[src/rtl/reg_file_pkg.sv]
// Shared CPU register-bank definitions: sweep FSM states and default geometry.
package reg_file_pkg;

    typedef enum logic {
        RF_IDLE  = 1'b0,
        RF_CLEAR = 1'b1
    } rf_state_e;

    localparam int unsigned RF_WIDTH = 16;
    localparam int unsigned RF_DEPTH = 8;

endpackage

[src/rtl/reg_file_if.sv]
// Register-file access bus: one write port, two read ports, clear-sweep control.
interface reg_file_if #(
    parameter int unsigned WIDTH  = 16,
    parameter int unsigned ADDR_W = 3
);
    logic              we;
    logic [ADDR_W-1:0] waddr;
    logic [WIDTH-1:0]  wdata;
    logic [ADDR_W-1:0] raddr_a;
    logic [WIDTH-1:0]  rdata_a;
    logic [ADDR_W-1:0] raddr_b;
    logic [WIDTH-1:0]  rdata_b;
    logic              clr;
    logic              busy;
    logic              done;

    modport master (
        output we, waddr, wdata, raddr_a, raddr_b, clr,
        input  rdata_a, rdata_b, busy, done
    );

    modport slave (
        input  we, waddr, wdata, raddr_a, raddr_b, clr,
        output rdata_a, rdata_b, busy, done
    );
endinterface

[src/rtl/reg_file_sweep.sv]
// Clear-sweep controller: walks a pointer over every entry, then pulses done.
module reg_file_sweep
    import reg_file_pkg::*;
#(
    parameter int unsigned DEPTH  = RF_DEPTH,
    parameter int unsigned ADDR_W = $clog2(DEPTH)
) (
    input  logic              clk,
    input  logic              reset,
    input  logic              clr,
    output logic              busy,
    output logic              done,
    output logic              clr_en,
    output logic [ADDR_W-1:0] clr_addr
);

    localparam logic [ADDR_W-1:0] LAST_ADDR = ADDR_W'(DEPTH - 1);

    rf_state_e         state_q;
    logic [ADDR_W-1:0] ptr_q;
    logic              busy_q;
    logic              done_q;

    always_ff @(posedge clk or posedge reset) begin
        if (reset) begin
            state_q <= RF_IDLE;
            ptr_q   <= '0;
            busy_q  <= 1'b0;
            done_q  <= 1'b0;
        end else begin
            done_q <= 1'b0;
            case (state_q)
                RF_IDLE: begin
                    if (clr) begin
                        state_q <= RF_CLEAR;
                        ptr_q   <= '0;
                        busy_q  <= 1'b1;
                    end
                end
                RF_CLEAR: begin
                    // Pointer stops at the last entry; it never walks past DEPTH-1.
                    if (ptr_q == LAST_ADDR) begin
                        state_q <= RF_IDLE;
                        ptr_q   <= '0;
                        busy_q  <= 1'b0;
                        done_q  <= 1'b1;
                    end else begin
                        ptr_q <= ptr_q + ADDR_W'(1);
                    end
                end
                default: state_q <= RF_IDLE;
            endcase
        end
    end

    assign busy     = busy_q;
    assign done     = done_q;
    assign clr_en   = (state_q == RF_CLEAR);
    assign clr_addr = ptr_q;

endmodule

[src/rtl/reg_file.sv]
// General-purpose register bank: 1 write port, 2 combinational read ports,
// optional write-to-read bypass, optional hardwired-zero entry 0, clear sweep.
module reg_file
    import reg_file_pkg::*;
#(
    parameter int unsigned WIDTH    = RF_WIDTH,
    parameter int unsigned DEPTH    = RF_DEPTH,
    parameter int unsigned ADDR_W   = $clog2(DEPTH),
    parameter bit          BYPASS   = 1'b1,
    parameter bit          ZERO_REG = 1'b0
) (
    input  logic     clk,
    input  logic     reset,
    reg_file_if.slave bus
);

    logic [WIDTH-1:0]  mem_q [DEPTH];
    logic              busy;
    logic              done;
    logic              clr_en;
    logic [ADDR_W-1:0] clr_addr;
    logic              wr_ok;
    logic [WIDTH-1:0]  rdata_a;
    logic [WIDTH-1:0]  rdata_b;

    reg_file_sweep #(
        .DEPTH  (DEPTH),
        .ADDR_W (ADDR_W)
    ) u_sweep (
        .clk      (clk),
        .reset    (reset),
        .clr      (bus.clr),
        .busy     (busy),
        .done     (done),
        .clr_en   (clr_en),
        .clr_addr (clr_addr)
    );

    // A clear request wins over a same-cycle write; writes are locked out while sweeping.
    assign wr_ok = bus.we && !bus.clr && !busy && (32'(bus.waddr) < DEPTH) &&
                   !(ZERO_REG && (bus.waddr == '0));

    always_ff @(posedge clk or posedge reset) begin
        if (reset) begin
            for (int i = 0; i < int'(DEPTH); i++) begin
                mem_q[i] <= '0;
            end
        end else if (clr_en) begin
            mem_q[clr_addr] <= '0;
        end else if (wr_ok) begin
            mem_q[bus.waddr] <= bus.wdata;
        end
    end

    always_comb begin
        rdata_a = '0;
        if (BYPASS && wr_ok && (bus.waddr == bus.raddr_a)) begin
            rdata_a = bus.wdata;
        end else if ((32'(bus.raddr_a) < DEPTH) && !(ZERO_REG && (bus.raddr_a == '0))) begin
            rdata_a = mem_q[bus.raddr_a];
        end
    end

    always_comb begin
        rdata_b = '0;
        if (BYPASS && wr_ok && (bus.waddr == bus.raddr_b)) begin
            rdata_b = bus.wdata;
        end else if ((32'(bus.raddr_b) < DEPTH) && !(ZERO_REG && (bus.raddr_b == '0))) begin
            rdata_b = mem_q[bus.raddr_b];
        end
    end

    assign bus.rdata_a = rdata_a;
    assign bus.rdata_b = rdata_b;
    assign bus.busy    = busy;
    assign bus.done    = done;

endmodule

[src/flat_wrapper.sv]
// flat-port wrapper written by rule: the top's interface ports become plain ports
module reg_file_flat import reg_file_pkg::*;
#(
    parameter int unsigned WIDTH    = RF_WIDTH,
    parameter int unsigned DEPTH    = RF_DEPTH,
    parameter int unsigned ADDR_W   = $clog2(DEPTH),
    parameter bit          BYPASS   = 1'b1,
    parameter bit          ZERO_REG = 1'b0
)
  (clk, reset, bus_we, bus_waddr, bus_wdata, bus_raddr_a, bus_raddr_b, bus_clr, bus_rdata_a, bus_rdata_b, bus_busy, bus_done);
  reg_file_if #(.WIDTH(WIDTH), .ADDR_W(ADDR_W)) bus_i ();
  input  logic clk;
  input  logic reset;
  input wire logic [$bits(bus_i.we)-1:0] bus_we;
  input wire logic [$bits(bus_i.waddr)-1:0] bus_waddr;
  input wire logic [$bits(bus_i.wdata)-1:0] bus_wdata;
  input wire logic [$bits(bus_i.raddr_a)-1:0] bus_raddr_a;
  input wire logic [$bits(bus_i.raddr_b)-1:0] bus_raddr_b;
  input wire logic [$bits(bus_i.clr)-1:0] bus_clr;
  output wire logic [$bits(bus_i.rdata_a)-1:0] bus_rdata_a;
  output wire logic [$bits(bus_i.rdata_b)-1:0] bus_rdata_b;
  output wire logic [$bits(bus_i.busy)-1:0] bus_busy;
  output wire logic [$bits(bus_i.done)-1:0] bus_done;
  assign bus_i.we = bus_we;
  assign bus_i.waddr = bus_waddr;
  assign bus_i.wdata = bus_wdata;
  assign bus_i.raddr_a = bus_raddr_a;
  assign bus_i.raddr_b = bus_raddr_b;
  assign bus_i.clr = bus_clr;
  assign bus_rdata_a = bus_i.rdata_a;
  assign bus_rdata_b = bus_i.rdata_b;
  assign bus_busy = bus_i.busy;
  assign bus_done = bus_i.done;
  reg_file #(.WIDTH(WIDTH), .DEPTH(DEPTH), .ADDR_W(ADDR_W), .BYPASS(BYPASS), .ZERO_REG(ZERO_REG)) u_core (.clk(clk), .reset(reset), .bus(bus_i));
endmodule
[config.mk]
export PLATFORM = asap7
export DESIGN_NAME = reg_file_flat
export DESIGN_NICKNAME = d
export VERILOG_FILES = /design/src/rtl/reg_file_pkg.sv /design/src/rtl/reg_file_if.sv /design/src/rtl/reg_file_sweep.sv /design/src/rtl/reg_file.sv /design/src/flat_wrapper.sv
export SDC_FILE = /design/constraint.sdc
export NUM_CORES = 1
export LEC_CHECK = 0
export ABC_CLOCK_PERIOD_IN_PS = 275
export BUFFER_PORTS_ARGS = -buffer_cell BUFx2_ASAP7_75t_R
export CORE_MARGIN = 0.5
export CORE_UTILIZATION = 35
export CORNER = BC
export CTS_CLUSTER_SIZE = 20
export DETAILED_ROUTE_END_ITERATION = 8
export HOLD_SLACK_MARGIN = 2.0
export PLACE_DENSITY = 0.55
export SYNTH_ARGS = -nofsm -noshare
export SYNTH_HDL_FRONTEND = slang
export SYNTH_SLANG_ARGS = --single-unit
[constraint.sdc]
# times in ps, capacitances in fF
create_clock -name clk -period 275 [get_ports clk]
set_input_delay 27.5 -clock clk [delete_from_list [all_inputs] [get_ports clk]]
set_output_delay 27.5 -clock clk [all_outputs]
set_load 5 [all_outputs]
==> results of run 1 <==
## worst max-delay path: cells and delay by family
kind                   cells  cell delay [ps]
buffers and inverters      3               59
AOI/OAI and AO/OA          2               72
and+or+nand+nor            1               25
## timing repair
item / CTS / global route
pin swaps: 1 / 4
setup buffers: 1 / 3
resized for setup: 2 / 0
hold buffers: 41 / 0
hold endpoints to repair: 171 / 0
setup endpoints to repair: 24 / 25
cloned: 0 / 0
## placed cells by master, fill, tap and decap left out, types with 6 or more instances in the layout
cell type	count
INVx1	140
AO31x2	32
AO22x1	97
OR3x1	65
TIEHIx1	134
OA211x2	128
BUFx3	25
XNOR2x2	6
AND2x2	35
DFFASRHQNx1	134
NAND2x1	131
OA33x2	7
BUFx6f	9
BUFx2	104
AO32x1	33
BUFx10	16
AND3x1	6
## report_power, final
group          internal [uW]  switching, uW  total, uW
logic                    286            421        707
registers                551           67.5        619
clock network            504            306        811
total                   1340            795       2140
## area by class of cell
| class | count | area [um^2] | area share, % |
|---|---|---|---|
| clock inverters | 5 | 0.3937 | 0.2660 |
| multi-input cells | 560 | 64.14 | 43.34 |
| repair buffers | 136 | 11.30 | 7.636 |
| tie cells | 134 | 5.861 | 3.961 |
| inverters | 144 | 6.415 | 4.335 |
| flip-flops and latches | 134 | 50.80 | 34.33 |
| well taps | 140 | 4.082 | 2.759 |
| clock buffers | 27 | 4.986 | 3.370 |
## worst max-delay path by stage
stage,from,endpoint,slack (ps),depth (start not counted)
final,bus_raddr_b[1],bus_rdata_b[9],3,6
after global routing,u_core.u_sweep.busy,bus_rdata_b[2],0.3,6
after detailed placement,bus_raddr_a[2],bus_rdata_a[1],44,6
after floorplan,u_core.u_sweep.busy,bus_rdata_b[10],81,5
after global placement,bus_raddr_a[2],bus_rdata_a[0],45,6
after CTS,u_core.u_sweep.busy,bus_rdata_b[5],5,6
## Yosys cell counts
cell         instances
INVx1              141
DFFASRHQNx1        134
NAND2x1            132
OA211x2            128
AO22x1              97
OR3x1               65
BUFx2               55
AND2x2              35
AO32x1              33
AO31x2              32
BUFx3               15
OA33x2               7
AND3x1               6
XNOR2x2              6
AND4x1               4
AO21x1               3
BUFx6f               3
INVx2                2
NOR2x1               2
OR2x2                2
OR4x1                2
AND5x1               1
AND5x2               1
AOI21x1              1
BUFx4f               1
INVx5                1
OA21x2               1
OR4x2                1
TIEHIx1              1
XOR2x2               1
## cell families (layout without fill, tap and decap cells)
logic type | after synthesis | after routing
simple gates | 251 | 251
xor+xnor | 7 | 7
compound gates | 302 | 302
buf+inv | 218 | 312
flops | 134 | 134
other cells | 1 | 134
## state kept, by name (all words and copies together), names as in the netlist
name / count
u_core.u_sweep.clr_en: 1
u_core.u_sweep.busy: 1
u_core.mem_q: 128
u_core.u_sweep.clr_addr: 3
u_core.u_sweep.done: 1
## stage by stage
step           instance area, um^2  utilization [%]  hold slack (ps)  cells  power [uW]
2_1_floorplan                132.8                -            30.91   1046        1178
3_3_place_gp                 138.9            38.66            47.43   1203        1303
3_5_place_dp                 138.9            38.66            47.93   1203        1304
4_1_cts                      147.6            41.08            2.833   1277        2134
5_1_grt                      148.0            41.19            3.223   1280        2195
6_report                     148.0            41.19            6.425   1280        2137
## layer usage
| layer | vias to the layer above | global-route usage [%] | wire length [um] |
|---|---|---|---|
| M7 | - | 0 | 0 |
| M6 | 0 | 0 | 0 |
| M5 | 0 | 2.159 | 69 |
| M4 | 79 | 1.992 | 307 |
| M3 | 664 | 22.84 | 1867 |
| M2 | 5926 | 26.57 | 1449 |
| M1 | 3562 | - | - |
==> flow_metrics.py, run 1 <==
metrics = {
    "grt": {
        "grt_pass1_vias": 8578,
        "grt_max_degree": 109,
        "overflow": 0,
        "grt_pass1_wl_um": 5331,
        "grtUsageTotal_pct": 11.01,
    },
    "logic_synthesis": {
        "synth_comb_area_leader": "compound AO/OA/AOI/OAI gates",
        "yosysWarnings": 1,
        "syn_area_per_cell_um2": 0.1391,
        "synth_area_um2": 127.0,
        "post-synth-top-area-cell": "DFFASRHQNx1",
        "ys_seq_elements": 134,
        "yosysSeqAreaShare_pct": 40.00,
        "synth-simple-area-share_pct": 17.56,
        "synth_top_area_share_pct": 40.00,
        "synth.area.top_cells": "DFFASRHQNx1 (40%), OA211x2 (12%), AO22x1 (10%)",
        "synth_cell_type_count": 30,
        "synth_adder_area_share_pct": 0,
        "synthCells": 913,
        "synth_compound_area_share_pct": 31.87,
        "synth_xor_area_share_pct": 0.8839,
    },
    "clock_network": {
        "cts_tree": "built",
        "path_clk_slew_ps": 11,
        "clkLatencyLatePin_ps": 63,
        "clock-sinks": 134,
        "root_buffer": "BUFx4",
        "clockBufferDepth": 2,
        "cts_buffers": 17,
        "htree_levels": 4,
    },
    "timing": {
        "fin_ws_ps": 3.362,
        "grt_setup_unrepaired": "false",
        "timing.fmax_mhz": 3681,
        "slew_violations": 0,
        "fin_skew_ps": 4.131,
        "min_period_ps": 271.6,
        "setup_viol": 0,
        "slew_headroom_pct": 40.00,
        "tns_ps": 0,
        "worstMarginPinSlew_ps": 192.0,
        "hold_violations": 0,
        "post-route-period-util_pct": 98.78,
    },
    "floorplan": {
        "chipWidth_um": 20.05,
        "die_area_um2": 402.0,
        "ios": 63,
        "core_um2": 359.3,
        "rows": 70,
        "die_h_um": 20.05,
        "start_util_pct": 35.35,
    },
    "setup_path": {
        "required_ps": 248,
        "path_class": "primary input to primary output",
        "cp_cell_sequence": "BUFx3, BUFx24, OA211x2, OR3x1, AO31x2, BUFx2",
        "slowest_delay_ps": 55,
        "cp-end-kind": "primary output",
        "start_kind": "primary input",
        "r2r_end": "u_core.mem_q[70]",
        "crit_path_max_fanout": 108,
        "crit_slowest_cell": "OA211x2",
        "arrival_ps": 244,
        "timing.rr.start": "u_core.u_sweep.busy",
        "reg2reg_slack_ps": 46,
        "r2r_cells": 4,
    },
    "final_layout": {
        "layout-drive-gt1-share_pct": 34.04,
        "fill_cells": 1916,
        "final_nets": 1156,
        "n_antenna_cell": 0,
        "syn2layout_area_growth_pct": 16.51,
    },
    "drt": {
        "drtIter0Drc": 320,
        "via_count": 10230,
        "via_per_inst": 7.993,
        "routedWlPerCell_um": 2.885,
        "first_pass_iters": 4,
        "drt_wl_total_um": 3693,
        "drc": 0,
        "final_antenna_net_count": 0,
    },
    "min_path": {
        "worstHoldEndpoint": "u_core.mem_q[19]",
        "worstHoldPathCells": 3,
        "min_from": "bus_wdata[3]",
        "hold_path.class": "primary input to register",
    },
    "placement": {
        "hpwl_um": 2331,
        "numPortBuffers": 62,
        "routabilityCongestion": 0.5552,
        "place_ws_ps": 43.82,
    },
    "run": {
        "drv_cap": 0,
    },
    "run_status": {
        "outcome": "finished, final reports clean",
    },
    "pwr": {
        "p_leak_uw": 0.07566,
        "power_density_nw_per_um2": 14440,
        "irDropWorstVdd_mv": 5.230,
    },
}
Power figures use the tool's default switching activity.
==> run 2: changes to the inputs <==
- CORE_UTILIZATION: 35 -> 45
- PLACE_DENSITY: 0.55 -> 0.75
- SETUP_SLACK_MARGIN: default -> 15.0
==> run 2 against run 1 <==
Effect of this change:
- routed wire length fell by 9.2%
- combinational power fell by 2%
- die area fell by 21%
- cell count fell by 1.3%
- highest routed layer unchanged
- sequential share of layout area rose by 0.15 points
- largest power group unchanged
- first-iteration DRC count fell by 7.2%
- critical endpoint is now bus_rdata_b[15]
- clock power fell by 5.2%
- non-clock buffer count did not move
- core utilization rose by 11 points
- fmax rose by 6.1%
- global-route usage rose by 1.8 points
- final area fell by 0.42%
==> flow_metrics.py, run 2 (synthesis results as in run 1) <==
metrics = {
    "grt": {
        "grtUsageTotal_pct": 12.82,
        "grt_pass1_wl_um": 5000,
        "grt_pass1_vias": 8954,
        "grt_max_degree": 56,
        "overflow": 0,
    },
    "clock_network": {
        "clkLatencyLatePin_ps": 65,
        "cts_buffers": 17,
        "htree_levels": 4,
        "clockBufferDepth": 2,
        "clock-sinks": 134,
        "root_buffer": "BUFx4",
        "path_clk_slew_ps": 14,
        "cts_tree": "built",
    },
    "placement": {
        "place_area_um2": 137.5,
        "routabilityCongestion": 0.5759,
        "hpwl_um": 2186,
        "numPortBuffers": 62,
    },
    "run": {
        "drv_cap": 0,
    },
    "timing": {
        "slew_violations": 0,
        "fin_skew_ps": 5.896,
        "post-route-period-util_pct": 93.13,
        "whs_ps": 3.863,
        "worstMarginPinSlew_ps": 159.8,
        "tns_ps": 0,
        "timing.fmax_mhz": 3904,
        "slew_headroom_pct": 50.05,
        "min_period_ps": 256.1,
        "setup_viol": 0,
        "hold_violations": 0,
        "grt_setup_unrepaired": "true",
    },
    "setup_path": {
        "crit_path_max_fanout": 10,
        "arrival_ps": 229,
        "required_ps": 248,
        "cp-end-kind": "primary output",
        "path_class": "register to primary output",
        "start_kind": "register",
    },
    "floorplan": {
        "chipWidth_um": 17.80,
        "core_um2": 280.2,
        "die_h_um": 17.80,
        "ios": 63,
        "start_util_pct": 45.32,
        "rows": 62,
        "die_area_um2": 316.8,
    },
    "final_layout": {
        "final_common_cell": "INVx1",
        "layout-drive-gt1-share_pct": 33.95,
        "final_nets": 1156,
        "largest_register": "u_core.mem_q",
        "n_antenna_cell": 0,
        "syn2layout_area_growth_pct": 16.01,
        "fill_cells": 1413,
        "final_cell_mix": "INVx1 (140), DFFASRHQNx1 (134), TIEHIx1 (134)",
        "largest_register_ffs": 128,
        "stdcell_area_um2": 147.3,
    },
    "pwr": {
        "power_density_nw_per_um2": 14180,
        "p_clk_share_pct": 36.8,
        "p_int_uw": 1271,
        "pwr-share-comb_pct": 33.2,
        "irDropWorstVdd_mv": 5.218,
        "p_sw_uw": 819.2,
        "seqPwrFrac_pct": 30.0,
        "p_leak_uw": 0.07544,
        "switching_share_pct": 39.20,
    },
    "drt": {
        "route.m4.wl_um": 454,
        "via_per_inst": 8.122,
        "drt-m2-wl_um": 1080,
        "routedWlPerCell_um": 2.653,
        "drc": 0,
        "drt_wl_total_um": 3353,
        "via_count": 10270,
        "first_pass_iters": 6,
        "drtIter0Drc": 297,
        "route.m3.wl_um": 1718,
        "final_antenna_net_count": 0,
    },
    "min_path": {
        "hold_path.class": "primary input to register",
    },
    "run_status": {
        "outcome": "finished, final reports clean",
    },
}
## run 2: routing by layer
layer  vias to the layer above  part of all wire [%]  track usage, %
M6                           0                     0               0
M5                           0                   3.0           3.280
M2                        5654                    32           29.74
M4                         117                    14           2.750
M3                         933                    51           26.89
M1                        3562                     -               -
M7                           -                     0               0
## run 2: power groups by stage
stage	clock network, uW	registers [uW]	logic, uW
5_1_grt	793	631	716
3_3_place_gp	0	636	642
2_1_floorplan	0	617	561
4_1_cts	771	627	675
6_report	769	627	694
3_5_place_dp	0	637	646
## run 2: final timing paths
| check | start | endpoint | slack, ps | cells past startpoint |
|---|---|---|---|---|
| max | u_core.u_sweep.busy | bus_rdata_b[15] | 19 | 6 |
| min | bus_wdata[9] | u_core.mem_q[25] | 4 | 3 |
| max reg2reg | u_core.u_sweep.clr_en | u_core.mem_q[70] | 50 | 3 |
| min reg2reg | u_core.mem_q[54] | u_core.mem_q[54] | 49 | 2 |
| max in group asynchronous | reset | u_core.mem_q[98] | 165 | 5 |
| min in group asynchronous | reset | u_core.mem_q[15] | 11 | 4 |
## run 2: timing repair
action	4_1_cts	5_1_grt
setup buffers	4	1
hold endpoints to repair	179	2
setup endpoints to repair	32	32
resized for setup	36	3
hold buffers	42	2
pin swaps	2	0
gates cloned	0	0
## run 2: metrics by stage
step	setup slack (ps)	utilization, %	total power [uW]	cells
after floorplan	80.84	-	1178	1046
after global placement	32.29	49.07	1278	1183
final	18.88	52.58	2090	1264
after CTS	13.59	52.48	2073	1261
after global routing	14.21	52.58	2140	1264
after detailed placement	28.72	49.07	1284	1183
## run 2: critical path, cell delays in order, from the launching register on
cell and delay, ps:
DFFASRHQNx1 45, AND2x4 19, AND5x2 26, BUFx6f 16
AND2x2 18, AO31x2 17, BUFx3 17
## run 2: layout make-up
type | instances | area [um^2] | share of cell area (%)
Multi-Input combinational cell | 560 | 64.14 | 43.53
Sequential cell | 134 | 50.80 | 34.47
Timing Repair Buffer | 136 | 11.24 | 7.629
Inverter | 144 | 6.415 | 4.354
Tie cell | 134 | 5.861 | 3.978
Clock buffer | 21 | 3.980 | 2.701
Tap cell | 124 | 3.616 | 2.454
Clock inverter | 11 | 1.298 | 0.8807
==> run 3: changes to the inputs <==
- ABC_AREA: default -> 1
- PLACE_DENSITY: 0.75 -> 0.74
==> run 3 against run 2 <==
Effect of this change:
- clock power hardly changed
- critical path type unchanged
- final area is 15% higher
- non-clock buffer count is 6 higher
- routed wire length is 19% higher
- highest routed layer unchanged
- total power is 30% higher
- fmax is 5.0% lower
- combinational power is 74% higher
- worst setup slack worse by 13 ps
- critical path depth is 1 higher
==> flow_metrics.py, run 3 <==
metrics = {
    "final_layout": {
        "fill_cells": 1665,
        "final_common_cell": "OAI21x1",
        "final_nets": 1379,
        "fin_util_pct": 51.36,
        "final_cell_mix": "OAI21x1 (228), NAND2x1 (177), DFFASRHQNx1 (134), TIEHIx1 (134), AOI21x1 (129)",
        "stdcell_count": 1497,
        "n_antenna_cell": 0,
        "syn2layout_area_growth_pct": 12.36,
        "largest_register_ffs": 128,
        "layout-drive-gt1-share_pct": 16.36,
        "largest_register": "u_core.mem_q",
    },
    "floorplan": {
        "chipWidth_um": 19.29,
        "rows": 67,
        "ios": 63,
        "core_um2": 329.2,
        "start_util_pct": 45.71,
        "die_area_um2": 372.0,
        "die_h_um": 19.29,
    },
    "min_path": {
        "min_from": "bus_clr",
        "hold_path.class": "primary input to register",
    },
    "logic_synthesis": {
        "synth_adder_area_share_pct": 0,
        "synth.most_common_cell": "OAI21x1",
        "ys_seq_elements": 134,
        "synthCells": 1159,
        "post-synth-top-area-cell": "DFFASRHQNx1",
        "syn_area_per_cell_um2": 0.1298,
        "synth_compound_area_share_pct": 31.94,
        "synth_top_area_share_pct": 33.76,
        "synthTopCellsByCount": "OAI21x1 (228), NAND2x1 (184), DFFASRHQNx1 (134), AOI21x1 (129), OR4x1 (116)",
        "synth_xor_area_share_pct": 0.6395,
        "synth.area.top_cells": "DFFASRHQNx1 (34%), OAI21x1 (18%), NAND2x1 (11%)",
        "async_reset_ff_share_pct": 100.0,
        "yosysWarnings": 1,
        "synth_comb_area_leader": "compound AO/OA/AOI/OAI gates",
        "synth-main-ff-cell": "DFFASRHQNx1",
        "synth-simple-area-share_pct": 24.81,
        "synth_area_um2": 150.5,
        "synth_cell_type_count": 28,
        "yosysSeqAreaShare_pct": 33.76,
    },
    "drt": {
        "first_pass_iters": 4,
        "via_count": 12050,
        "drt_wl_total_um": 3985,
        "final_antenna_net_count": 0,
        "drc": 0,
        "routedWlPerCell_um": 2.662,
        "drtIter0Drc": 403,
        "via_per_inst": 8.047,
    },
    "setup_path": {
        "start_kind": "register",
        "crit_path_max_fanout": 16,
        "arrival_ps": 242,
        "path_class": "register to primary output",
        "cp-end-kind": "primary output",
        "cp-startpoint": "u_core.u_sweep.busy",
        "timing.rr.start": "u_core.u_sweep.busy",
        "required_ps": 248,
    },
    "run": {
        "drv_cap": 0,
    },
    "clock_network": {
        "cts_buffers": 17,
        "cts_tree": "built",
        "htree_levels": 4,
        "clockBufferDepth": 2,
        "path_clk_slew_ps": 11,
        "clkLatencyLatePin_ps": 62,
        "clock-sinks": 134,
        "root_buffer": "BUFx4",
    },
    "grt": {
        "grt_pass1_wl_um": 6010,
        "grt_max_degree": 116,
        "grt_pass1_vias": 10490,
        "overflow": 0,
        "grtUsageTotal_pct": 13.31,
    },
    "timing": {
        "slew_headroom_pct": 39.38,
        "worstMarginPinSlew_ps": 194.0,
        "hold_violations": 0,
        "slew_violations": 0,
        "whs_ps": 6.195,
        "setup_viol": 0,
        "grt_setup_unrepaired": "true",
        "post-route-period-util_pct": 97.98,
        "timing.fmax_mhz": 3711,
        "fin_skew_ps": 3.118,
        "min_period_ps": 269.5,
    },
    "pwr": {
        "irDropWorstVdd_mv": 8.616,
        "design_power_total_uw": 2723,
        "p_leak_uw": 0.08107,
        "power_density_nw_per_um2": 16100,
    },
    "placement": {
        "hpwl_um": 2536,
        "routabilityCongestion": 0.5672,
        "dp.cells": 1418,
        "numPortBuffers": 62,
    },
    "run_status": {
        "outcome": "finished, final reports clean",
    },
}
run 3: layer usage:
metal  vias to the layer above  wire [um]  GRT usage (%)
M7                           -          0              0
M6                           0          0              0
M5                           0         60          1.916
M4                          84        652          4.046
M3                        1102       2013          27.09
M2                        6651       1259          31.87
M1                        4209          -              -
run 3: power breakdown:
| part | internal, uW | total (uW) | switching, uW | leakage, uW |
|---|---|---|---|---|
| combinational | 340 | 1210 | 871 | 0.0630 |
| clock | 428 | 769 | 341 | 0.00456 |
| sequential | 624 | 743 | 119 | 0.0135 |
| total | 1390 | 2720 | 1330 | 0.0811 |
run 3: cells by family (layout without fill, tap and decap cells):
kind of cell | count (synthesis) | after routing
xor+xnor | 6 | 6
other cells | 1 | 134
simple gates | 395 | 395
compound gates | 429 | 429
buf+inv | 194 | 265
flops | 134 | 134
run 3: cell type report:
cell class / instances / area (um^2) / area share, %
multi-input cells: 830 / 86.78 / 51.32
flip-flops and latches: 134 / 50.80 / 30.04
repair buffers: 142 / 12.32 / 7.286
tie cells: 134 / 5.861 / 3.466
inverters: 90 / 4.287 / 2.535
clock buffers: 20 / 3.951 / 2.337
well taps: 134 / 3.907 / 2.311
clock inverters: 12 / 1.079 / 0.6381
repair inverters: 1 / 0.1021 / 0.06036
run 3: path summary, 6_finish.rpt:
path | endpoint | cells after the start | slack, ps
worst max-delay path | bus_rdata_b[4] | 7 | 6
worst min-delay path | u_core.u_sweep.busy | 4 | 6
worst min register to register | u_core.mem_q[100] | 1 | 38
max in group asynchronous | u_core.mem_q[61] | 6 | 176
min in group asynchronous | u_core.mem_q[5] | 5 | 15
worst max register to register | u_core.mem_q[52] | 9 | 10
run 3: timing repair:
| item | 4_1_cts | 5_1_grt |
|---|---|---|
| hold endpoints to repair | 49 | 0 |
| pin swaps | 3 | 6 |
| gates cloned | 0 | 1 |
| resized for setup | 5 | 27 |
| hold buffers | 38 | 0 |
| setup buffers | 3 | 5 |
| setup endpoints to repair | 32 | 48 |
run 3: worst max-delay path, stage by stage (launching register included):
cell and delay [ps]:
DFFASRHQNx1 52, NAND3x2 21, NOR2x2 12, NAND2x2 18
INVx6 18, NAND2x1 16, OAI21x1 11, BUFx2 21
run 3: stage by stage:
stage                     setup TNS, ps  setup slack [ps]  area (um^2)
after floorplan                       0             70.84        156.3
after global placement                0             34.29        159.6
after detailed placement              0             29.45        159.6
after CTS                             0             6.374        167.8
after global routing             -13.20            -3.163        169.1
final                                 0             5.545        169.1
